File: src/rtl/sigma_delta_dac_multi.sv
// Multi-channel sigma-delta DAC for NES/APU PCM samples; first- or second-order
// modulator per channel, advancing only on the cen strobe.
module sigma_delta_dac_multi #(
    parameter int CHANNELS = 2,
    parameter int WIDTH    = 8,
    parameter int ORDER    = 1
) (
    input  logic                         clock,
    input  logic                         reset,
    input  logic                         cen,
    input  logic [CHANNELS*WIDTH-1:0]    din,
    input  logic [CHANNELS-1:0]          chan_en,
    output logic [CHANNELS-1:0]          DACout
);

    localparam int IW = WIDTH + 4;
    // Two guard bits above the integrator width so sums cannot wrap before clamping.
    localparam int SW = WIDTH + 6;
    localparam logic signed [SW-1:0] HALF   = SW'(2 ** (WIDTH - 1));
    localparam logic signed [SW-1:0] SAT_HI = SW'((2 ** (WIDTH + 3)) - 1);
    localparam logic signed [SW-1:0] SAT_LO = -SAT_HI;

    function automatic logic signed [IW-1:0] sat(input logic signed [SW-1:0] v);
        logic signed [SW-1:0] c;
        c = v;
        if (v > SAT_HI) c = SAT_HI;
        else if (v < SAT_LO) c = SAT_LO;
        return c[IW-1:0];
    endfunction

    for (genvar n = 0; n < CHANNELS; n++) begin : g_chan
        logic [WIDTH-1:0] samp;

        always_ff @(posedge clock) begin
            if (reset || !chan_en[n]) samp <= '0;
            else if (cen)             samp <= din[n*WIDTH +: WIDTH];
        end

        if (ORDER == 1) begin : g_o1
            logic [WIDTH:0] acc;

            always_ff @(posedge clock) begin
                if (reset || !chan_en[n]) acc <= '0;
                else if (cen)             acc <= {1'b0, acc[WIDTH-1:0]} + {1'b0, samp};
            end

            assign DACout[n] = acc[WIDTH];
        end else begin : g_o2
            logic signed [IW-1:0] i1, i2;
            logic signed [IW-1:0] i1_next, i2_next;
            logic signed [SW-1:0] x, fb, s1, s2;
            logic                 dac;

            always_comb begin
                x       = $signed({{(SW-WIDTH){1'b0}}, samp}) - HALF;
                fb      = dac ? HALF : -HALF;
                s1      = {{(SW-IW){i1[IW-1]}}, i1} + x - fb;
                i1_next = sat(s1);
                s2      = {{(SW-IW){i2[IW-1]}}, i2} + {{(SW-IW){i1_next[IW-1]}}, i1_next} - fb;
                i2_next = sat(s2);
            end

            always_ff @(posedge clock) begin
                if (reset || !chan_en[n]) begin
                    i1  <= '0;
                    i2  <= '0;
                    dac <= 1'b0;
                end else if (cen) begin
                    i1  <= i1_next;
                    i2  <= i2_next;
                    dac <= ~i2_next[IW-1];
                end
            end

            assign DACout[n] = dac;
        end
    end

endmodule

File: config.mk
export PLATFORM = asap7
export DESIGN_NAME = sigma_delta_dac_multi
export DESIGN_NICKNAME = d
export VERILOG_FILES = /design/src/rtl/sigma_delta_dac_multi.sv
export SDC_FILE = /design/constraint.sdc
export NUM_CORES = 1
export LEC_CHECK = 0
export BUFFER_PORTS_ARGS = -buffer_cell BUFx2_ASAP7_75t_R
export CAP_MARGIN = 40
export CORE_MARGIN = 1.2
export CORE_UTILIZATION = 60
export CORNER = TC
export DETAILED_ROUTE_END_ITERATION = 10
export PLACE_DENSITY = 0.79
export SLEW_MARGIN = 25
export SYNTH_ARGS = -nofsm -noshare
export SYNTH_HDL_FRONTEND = slang
export SYNTH_SLANG_ARGS = --single-unit
File: constraint.sdc
# times in ps, capacitances in fF
create_clock -name clock -period 299 [get_ports clock]
set_input_delay 0 -clock clock [delete_from_list [all_inputs] [get_ports clock]]
set_output_delay 0 -clock clock [all_outputs]
set_load 0.5 [all_outputs]
==> results.txt, run 1 <==
The type of the tightest min-delay check is in -> reg. The overall via count from detail_route is 2702. The total area inside the core boundary comes to 55.5 um^2. The core utilization of the finished layout came out at 75.3%. Before antenna repair, the detailed router went through 4 iterations. The routed via count divided by cell count came out at 6.81. The M3 track demand over resource came out at 15.9%. After floorplanning, the core was divided into 27 placement rows. The critical path goes through NOR2x1 > FAx1 > MAJx2 > OA221x2 > OR4x1 > AND3x1 > AOI211x1 > BUFx2. For this block, the routed nets add up to 617 um of wire.

The largest fanout on the critical path is 3. The worst clock skew on the final layout came out at 4.18 ps. The critical path capture point type is a flip-flop. The post-synthesis cell count came out at 281. The pin count of the biggest net entering global routing is 32. The peak ir drop on the vdd network came out at 0.00231 V. Leaving out fill and tap cells, the most frequent cells in the layout are BUFx2 (67), DFFHQNx1 (34), NAND2x1 (32). The clock-pin slew on the worst setup and hold paths is 35 ps. Routability-driven placement finished with a final weighted congestion of 0.580. Compared with the post-synthesis result, the final layout area differs by 18.4%.

The post-synthesis simple-gate area fraction is 30.1%. The kind of cell adding the most delay to the critical path is simple AND/OR/NAND/NOR gates. The synthesized netlist devotes 4.13% of its cell area to adder and majority cells. The count of clock tree sinks came out at 34. The net count of the mapped netlist came out at 304. The I/O pin count is 23.

The number of buffers and inverters on the critical path is 1. The fraction of layout instances using a drive strength above 1 came out at 49.9%. The sum of negative setup slack came out at 0 ps.

The number of diodes added for antenna fixing came out at 0. Leaving out fill and tap cells, the most frequent cell in the layout is BUFx2. The slew at the pin closest to its max-slew limit came out at 89.0 ps.

After synthesis, the mean cell area works out to 0.126 um^2. The synthesized-area fraction occupied by xor and xnor cells is 3.63%. The smallest clock period supported by the final layout is computed as 286 ps. The die covers 101 um^2. The number of unique standard cell types used by synthesis is 33. The register area share after synthesis came out at 28.1%. The remaining global-route overflow came out at 0.

The H-tree was split into 2 levels. The proportion of netlist area held by the largest area contributor came out at 28.1%. The worst setup path is of the reg -> reg kind.

The cell sitting at the root of the clock tree is a BUFx2. The combined area of all synthesized cells is 35.3 um^2. The M4 track demand over resource came out at 2.42%.

For this run, global-route usage on M2 was measured as 17.5%. For this design the ratio of total power to cell area is 7620 nW/um^2. Once detail routing completed, the nets flagged for antenna violations numbered 0. After detailed routing, the number of remaining DRC violations is 0.

The final setup violation count is 0. For this run, the top clock speed supported by timing is 3.50 GHz. The overall routing resource usage came out at 7.78%. The via count of the first global-routing pass came out at 2529. The number of DRC violations after detailed-routing iteration 0 is 50.

The number of register bits inferred by synthesis is 34. After global routing, the most crowded layer is M2. The launching element type of the critical path is a flip-flop. The number of max-cap violations came out at 0. The maximum buffer depth of the clock tree is 2.

The static leakage came out at 39.0 nW. The compound-cell area share of the yosys netlist came out at 24.8%. Dividing the final minimum period by the clock period gives 95.6%. TritonCTS created 5 clock buffers. Setup repair after global routing left no endpoint under its margin. From left edge to right edge, the die measures 10.1 um. The critical-path cell with the highest stage delay is DFFHQNx1. At the worst endpoint, the required time is 342 ps. The remaining max-slew budget at the tightest pin is 72.2%.

After synthesis, the largest family of logic cells by area is simple AND/OR/NAND/NOR gates. TritonCTS built the clock tree. Measured along the y axis, the die boundary spans 10.1 um.

Port buffering added 22 buffers. Of all cell types, the one taking the most synthesized area is DFFHQNx1. The count of yosys warnings during synthesis is 1. The detail-routed net length per standard cell came out at 1.55 um. The effective utilization at floorplan came out at 63.6%. The wire length of the first global-routing pass is 1050 um.

Data arrives at the worst endpoint at 329 ps. The final net count is 365. The run finished with clean final reports. After clock tree synthesis, the repair step resized 0 gates. The final number of max-transition violations came out at 0.

The largest incremental delay on the critical path is 62 ps. The latest clock arrival within the worst-skew pair is 53 ps. The count of endpoints failing hold in the final timing report is 0. Summed over all nets, the half-perimeter wirelength after detailed placement is 437 um. After synthesis, the cell types taking the most area are DFFHQNx1 (28%), NAND2x1 (7.9%), OA211x2 (5.9%), AND3x1 (3.5%), OR3x1 (3.5%).
report_power, final:
part	total, W	switching, W	internal (W)
combinational	0.0000542	0.0000249	0.0000293
clock	0.000120	0.0000496	0.0000701
sequential	0.000145	0.00000633	0.000138
area by class of cell:
cell class / count / area (um^2)
Timing Repair Buffer: 79 / 6.07
Tap cell: 54 / 1.57
Multi-Input combinational cell: 200 / 22.1
Fill cell: 296 / 13.7
Clock buffer: 8 / 1.12
Inverter: 22 / 0.977
Sequential cell: 34 / 9.91
synth_stat cells:
| cell | n |
|---|---|
| AOI211x1 | 2 |
| OA31x2 | 4 |
| AND4x1 | 6 |
| AO221x1 | 2 |
| OA21x2 | 8 |
| OA22x2 | 8 |
| OAI21x1 | 8 |
| XNOR2x2 | 4 |
| BUFx2 | 15 |
| NAND3x1 | 2 |
| OR4x1 | 10 |
| NAND2x1 | 32 |
| AND5x1 | 4 |
| DFFHQNx1 | 34 |
| BUFx4f | 3 |
| AO21x2 | 1 |
| AND2x4 | 3 |
| AND3x1 | 14 |
| OAI22x1 | 4 |
| AND2x2 | 13 |
| NOR2x1 | 6 |
| INVx1 | 22 |
| MAJx2 | 8 |
| OR2x2 | 10 |
| BUFx3 | 3 |
| BUFx6f | 4 |
| OR3x1 | 14 |
| OA221x2 | 2 |
| FAx1 | 2 |
| AOI21x1 | 4 |
| XOR2x2 | 4 |
| AO21x1 | 7 |
| OA211x2 | 18 |
cell families (layout without fill, tap and decap cells):
family,after synthesis,in the layout
AOI/OAI and AO/OA,68,68
and+or+nand+nor,114,114
adders and majority gates,10,10
DFF,34,34
buffers and inverters,47,109
xor gates and xnor gates,8,8
flip-flops by register name, summed over array words and instances, names as in the netlist:
signal and flops:
g_chan.g_o1.acc 18, g_chan.samp 16
path summary, 6_finish.rpt:
path,to,slack [ps],cells after the start,start
setup reg to reg,g_chan[0].g_o1.acc[8]$_SDFFE_PP0P_,13,8,g_chan[0].g_o1.acc[0]$_SDFFE_PP0P_
hold / removal,g_chan[1].g_o1.acc[6]$_SDFFE_PP0P_,3,4,reset
hold reg to reg,g_chan[1].g_o1.acc[8]$_SDFFE_PP0P_,63,1,g_chan[1].g_o1.acc[8]$_SDFFE_PP0P_
setup / recovery,g_chan[0].g_o1.acc[8]$_SDFFE_PP0P_,13,8,g_chan[0].g_o1.acc[0]$_SDFFE_PP0P_
what timing repair did:
item,4_1_cts,5_1_grt
endpoints found under the setup margin,0,1
hold buffers,40,0
hold endpoints to repair,23,0
setup buffers,0,2
tightest hold or removal path: stages:
cell    delay, ps
BUFx2          14
INVx1          20
AND3x1         23
AO21x1         19
per-layer routing:
layer / wire (um) / up-vias
M7: 0 / -
M6: 0 / 0
M5: 11 / 0
M4: 47 / 17
M3: 307 / 118
M2: 250 / 1460
M1: - / 1107
per-stage QoR:
step | worst slack, ps | hold slack (ps) | power (W) | std cells | area [um^2]
6_report | 13.0 | 3.40 | 0.000319 | 397 | 41.8
5_1_grt | 1.66 | 4.13 | 0.000326 | 397 | 41.8
4_1_cts | 4.89 | 2.16 | 0.000318 | 395 | 41.6
3_5_place_dp | 15.4 | 35.5 | 0.000196 | 347 | 37.6
3_3_place_gp | 21.4 | 35.4 | 0.000195 | 347 | 37.6
2_1_floorplan | 18.4 | 12.4 | 0.000188 | 281 | 35.3
No activity file was read; power rests on OpenSTA's default activity.
==> run 2: changes to the inputs <==
CORE_UTILIZATION = 25   (was 60)
PLACE_DENSITY = 0.39   (was 0.79)
==> results.txt, run 2 (synthesized netlist as in run 1, its figures left out) <==
Once layout is done, the placed cells without fillers occupy 42.3 um^2. Setup slack on the worst reg-to-reg path comes out at 10 ps. The critical path data arrival time came out at 336 ps. The floorplan die height is 14.3 um. The cell depth of the worst flop-to-flop path is 8. Of all nets on the critical path, the largest fanout is 3. The final number of max-transition violations came out at 0. The number of diodes added for antenna fixing is 0.

The min-delay analysis places its worst path in the category in -> reg. The final-layout worst hold slack is 5.67 ps. The number of flip-flops in the largest register came out at 18. The count of clock tree sinks is 34. The static leakage is 38.2 nW.

The number of rows in the core area came out at 43. TritonCTS built the clock tree. The die span in x is 14.3 um. The count of endpoints failing hold in the final timing report was 0. The number of DRC violations after detailed-routing iteration 0 is 48. Entering global routing, the biggest net connects 33 pins. The final period demand of the worst path came out at 289 ps. The clock arrives with 3.10 ps of skew. The number of clock buffers inserted by TritonCTS came out at 5. Based on the critical path, the design can be clocked at up to 3.46 GHz.

The buffers inserted during post-CTS setup optimization came out at 0. In this run the number of H-tree levels came out at 2. The setup slack of the critical path after layout came out at 10.0 ps. At the pin with the least slew margin, the transition time is 88.9 ps. The remaining global-route overflow is 0. The final net count came out at 365.

The peak ir drop on the vdd network came out at 0.00173 V. The path with the worst hold slack has its endpoint at g_chan[1].g_o1.acc[6]$_SDFFE_PP0P_. The placed wire-length estimate is 520 um. The most common cell after layout, fill and taps aside is BUFx2. The capturing point of the worst reg2reg path is g_chan[1].g_o1.acc[8]$_SDFFE_PP0P_. Clock latency on the worst-skew pair, taken at its later pin, is 57 ps. The worst setup path is of the reg -> reg kind. The critical path capture point type is a flip-flop.

The growth of design area from synthesis to finish came out at 19.7%. The tree is rooted in a BUFx4. The run finished with clean final reports. During I/O placement, the number of pins put on the boundary was 23. More flip-flops sit in one register than any other, and that register is g_chan.g_o1.acc.

The number of max-cap violations came out at 0. Before antenna repair, the detailed router went through 4 iterations. The post-cts sizing count came out at 0. Global routing consumed, over all layers together, 4.41% of the routing resources. Dividing the final minimum period by the clock period gives 96.7%. The routed layout has 2593 vias.

After detailed routing, the total wire length is 705 um. The sum of negative setup slack came out at 0 ps. The detail-routed net length per standard cell is 1.65 um.

The start point of the worst hold path is reset. The number of cells on the worst hold path came out at 4. Setup violations remaining at the end of the flow were counted as 0. The maximum buffer depth of the clock tree is 2. The remaining max-slew budget at the tightest pin is 72.2%. In this run the power density over the cells is 6690 nW/um^2. After detailed routing, the number of remaining DRC violations is 0. During placement, the flow inserted port buffers numbering 22.

Setup repair after global routing left no endpoint under its margin. For this configuration, the core starts out at a cell density of 25.7%. The via count of the first global-routing pass is 2506. The core area came out at 137 um^2.

Once detail routing completed, the nets flagged for antenna violations numbered 0. STA classifies the critical path startpoint as a flip-flop. The first global-routing pass estimated 1170 um of wire. In the layout the commonest cells are BUFx2 (64), DFFHQNx1 (34), NAND2x1 (32).

The required time at the worst-slack endpoint came out at 346 ps. Timing analysis after detailed placement gives a worst setup slack of 15.3 ps. The die covers 204 um^2. The placed instance area is 38.7 um^2.

In the routed layout, each cell is associated on average with a via count of 6.06. The fraction of layout instances using a drive strength above 1 came out at 49.7%. The clock-pin slew on the worst setup and hold paths came out at 22 ps. The final weighted congestion in routability-driven placement came out at 0.519.

The worst reg2reg path startpoint is g_chan[1].g_o1.acc[1]$_SDFFE_PP0P_. The largest registers in the layout are g_chan.g_o1.acc (18), g_chan.samp (16).
[run 2: stage by stage]
step	std cells	utilization [%]	power [W]
floorplan	281	-	0.000188
global placement	381	28.2	0.000197
detailed placement	381	28.2	0.000197
CTS	428	30.8	0.000287
global route	428	30.8	0.000295
finish	428	30.8	0.000283
[run 2: worst max-delay path by stage]
stage	startpoint	to	slack (ps)	cells past startpoint
floorplan	g_chan[1].samp[0]$_SDFFE_PP0P_	g_chan[1].g_o1.acc[6]$_SDFFE_PP0P_	18	7
global placement	g_chan[1].g_o1.acc[1]$_SDFFE_PP0P_	g_chan[1].g_o1.acc[6]$_SDFFE_PP0P_	20	7
detailed placement	g_chan[0].g_o1.acc[1]$_SDFFE_PP0P_	g_chan[0].g_o1.acc[6]$_SDFFE_PP0P_	15	7
CTS	g_chan[1].g_o1.acc[1]$_SDFFE_PP0P_	g_chan[1].g_o1.acc[8]$_SDFFE_PP0P_	9	8
global route	g_chan[1].g_o1.acc[1]$_SDFFE_PP0P_	g_chan[1].g_o1.acc[8]$_SDFFE_PP0P_	1	8
finish	g_chan[1].g_o1.acc[1]$_SDFFE_PP0P_	g_chan[1].g_o1.acc[8]$_SDFFE_PP0P_	10	8
[run 2: final cells by class]
cell class | instances | area (um^2)
Timing Repair Buffer | 79 | 6.07
Clock buffer | 7 | 0.656
Tap cell | 86 | 2.51
Multi-Input combinational cell | 200 | 22.1
Fill cell | 673 | 95.0
Sequential cell | 34 | 9.91
Inverter | 22 | 0.977
[run 2: where the power goes]
| group | switching (W) | leakage [nW] | internal, W |
|---|---|---|---|
| logic | 0.0000250 | 30.0 | 0.0000292 |
| clock network | 0.0000463 | 0.733 | 0.0000369 |
| registers | 0.00000625 | 7.53 | 0.000139 |
[run 2: worst max-delay path: stages (launching register included)]
cell      delay, ps
DFFHQNx1         57
INVx1            22
FAx1             32
MAJx2            38
OA221x2          39
OR4x1            38
AND3x1           19
AOI211x1         13
BUFx2            21
[run 2: timing repair]
item	in CTS	in global routing
hold buffers	40	0
endpoints found under the hold margin	23	0
endpoints found under the setup margin	0	1
[run 2: routing by layer]
metal / wire length, um / track usage (%) / up-vias
M6: 0 / 0 / 0
M4: 23 / 1.18 / 16
M1: - / - / 1106
M7: 0 / 0 / -
M2: 333 / 10.3 / 1423
M5: 26 / 2.09 / 0
M3: 322 / 8.02 / 48
==> run 3: changes to the inputs <==
HOLD_SLACK_MARGIN = 8.0   (was default)
==> results.txt, run 3 (synthesized netlist as in run 1, its figures left out) <==
The smallest clock period supported by the final layout is computed as 290 ps. The final clock period utilization by the worst path is 96.9%. The number of levels the H-tree was split into came out at 2.

The ratio of total power to cell area is 6570 nW/um^2. The worst register-to-register path ends at g_chan[1].g_o1.acc[8]$_SDFFE_PP0P_. Summed over all layers, the routed wires come to 714 um. The clock-pin slew on the worst setup and hold paths is 20 ps. The largest incremental delay on the critical path came out at 57 ps. The final weighted congestion in routability-driven placement came out at 0.519.

The final number of max-transition violations came out at 0. The core area came out at 137 um^2. Relative to the synthesized area, the layout overhead comes to 23.4%. In the layout the commonest cells are BUFx2 (82), DFFHQNx1 (34), NAND2x1 (32). Grouping stages by cell kind, the critical path spends the most delay in adder cells.

The setup path with the least slack is of type reg -> reg. The final-layout worst hold slack came out at 13.0 ps. The die span in x came out at 14.3 um. Clock tree synthesis selected as its root buffer the cell BUFx4. The overall routing resource usage is 4.48%. The remaining global-route overflow is 0. The count of clock tree sinks is 34. The end point of the critical path is g_chan[1].g_o1.acc[8]$_SDFFE_PP0P_. The via count of the first global-routing pass was 2593. STA classifies the critical path startpoint as a flip-flop. The number of setup buffers added after CTS is 0. At the pin with the least slew margin, the transition time is 89.1 ps. The wire length of the first global-routing pass came out at 1190 um. Data on the critical path arrives at its endpoint at 336 ps. Setup repair after global routing left no endpoint under its margin. Clock latency on the worst-skew pair, taken at its later pin, is 57 ps.

The run finished with clean final reports. Derived from the worst setup path, the maximum achievable clock frequency is 3.45 GHz. Walking the worst path, the cells encountered are INVx1 > FAx1 > MAJx2 > OA221x2 > OR4x1 > AND3x1 > AOI211x1 > BUFx2. The placed instance area is 38.7 um^2.

The number of I/O port buffers is 22. The post-cts sizing count is 0. At the end of the flow, the number of nets in the layout was 383. The critical path capture point type is a flip-flop. In this run the critical register-to-register path is launched from g_chan[1].g_o1.acc[1]$_SDFFE_PP0P_. The required time at the worst-slack endpoint came out at 346 ps. Across the VDD grid, the largest voltage drop is 0.00164 V. The core utilization of the finished layout is 31.7%. The static leakage came out at 40.1 nW. The cell depth of the worst flop-to-flop path came out at 8. The number of rows in the core area came out at 43. In this run the number of cells on the critical path is 8. The final setup violation count is 0. In the final layout, the registers with the most flip-flops are g_chan.g_o1.acc (18), g_chan.samp (16). The fraction of layout instances using a drive strength above 1 is 52.2%. The total iterations of the first detailed-routing run came out at 4. In the routed design, unresolved DRC markers number 0. The final non-filler cell area came out at 43.6 um^2. Between clock sinks in the finished design, the worst skew comes to 3.00 ps. Dividing the detail-routed via count by the number of cells gives 6.00. The number of max-cap violations came out at 0. The die is 14.3 um tall. The number of antenna diodes in the final layout is 0. The I/O pin count is 23. The final route contains 2675 vias.

The number of clock buffers inserted by TritonCTS came out at 5. The remaining antenna violation count is 0. The number of DRC violations after detailed-routing iteration 0 is 41. The slowest stage of the critical path belongs to the cell DFFHQNx1.

The number of flip-flops in the largest register came out at 18. The detail-routed net length per standard cell came out at 1.60 um. In this run the worst path has a maximum fanout of 3. The sum of negative setup slack is 0 ps. The maximum buffer depth of the clock tree came out at 2. The startpoint of the most critical setup path is g_chan[1].g_o1.acc[1]$_SDFFE_PP0P_. The clock tree from TritonCTS is built.

Across all register-to-register paths, the minimum setup slack is 9 ps. The critical path contains buffers and inverters numbering 2 combined. The library cell used most frequently in the layout, excluding fill and tap cells, is BUFx2.

The tightest min-delay check is of the in -> reg type. The placed wire-length estimate came out at 520 um. The effective utilization at floorplan is 25.7%.

The remaining max-slew budget at the tightest pin came out at 72.2%. Entering global routing, the biggest net connects 33 pins. The register with the most flip-flops is g_chan.g_o1.acc. The die covers 204 um^2.

The count of endpoints failing hold in the final timing report came out at 0.
-- run 3: cell types whose count changed in the layout (fill, tap and decap cells not counted), sizes merged --
cell,delta
BUF,+18
-- run 3: worst min-delay path by stage --
stage                     from                                  to  cells past startpoint
floorplan           chan_en[0]  g_chan[0].g_o1.acc[8]$_SDFFE_PP0P_                      2
global placement        din[3]      g_chan[0].samp[3]$_SDFFE_PP0P_                      2
detailed placement      din[1]      g_chan[0].samp[1]$_SDFFE_PP0P_                      2
CTS                        cen  g_chan[0].g_o1.acc[3]$_SDFFE_PP0P_                      4
global route               cen  g_chan[0].g_o1.acc[3]$_SDFFE_PP0P_                      4
finish                     cen  g_chan[0].g_o1.acc[3]$_SDFFE_PP0P_                      4
-- run 3: routing by layer --
metal  GRT usage, %  routed length [um]
M2             10.3                 332
M3             8.31                 331
M4             1.18                  24
M5             2.09                  26
M6                0                   0
M7                0                   0
-- run 3: area by class of cell --
class / instances / area, um^2
Clock buffer: 7 / 0.656
Inverter: 22 / 0.977
Timing Repair Buffer: 97 / 7.38
Sequential cell: 34 / 9.91
Multi-Input combinational cell: 200 / 22.1
Tap cell: 86 / 2.51
Fill cell: 688 / 93.7
-- run 3: power breakdown --
part           internal [W]  switching (W)  total [W]  leakage, nW
Sequential         0.000139     0.00000624   0.000145         7.53
Clock             0.0000369      0.0000468  0.0000837        0.733
Combinational     0.0000317      0.0000257  0.0000574         31.9
-- run 3: tightest hold or removal path, cell delays in order --
cell    delay, ps
BUFx2          15
BUFx2          27
AND4x1         20
OA21x2         22
-- run 3: repair_timing --
item                       4_1_cts  5_1_grt
hold endpoints to repair        29        0
setup endpoints to repair        0        1
hold buffers                    58        0
-- run 3: through the flow --
stage	std cells	total power, W	worst slack (ps)
5_1_grt	446	0.000298	0.910
6_report	446	0.000286	9.20
2_1_floorplan	281	0.000188	18.4
3_3_place_gp	381	0.000197	20.1
4_1_cts	446	0.000290	8.70
3_5_place_dp	381	0.000197	15.3
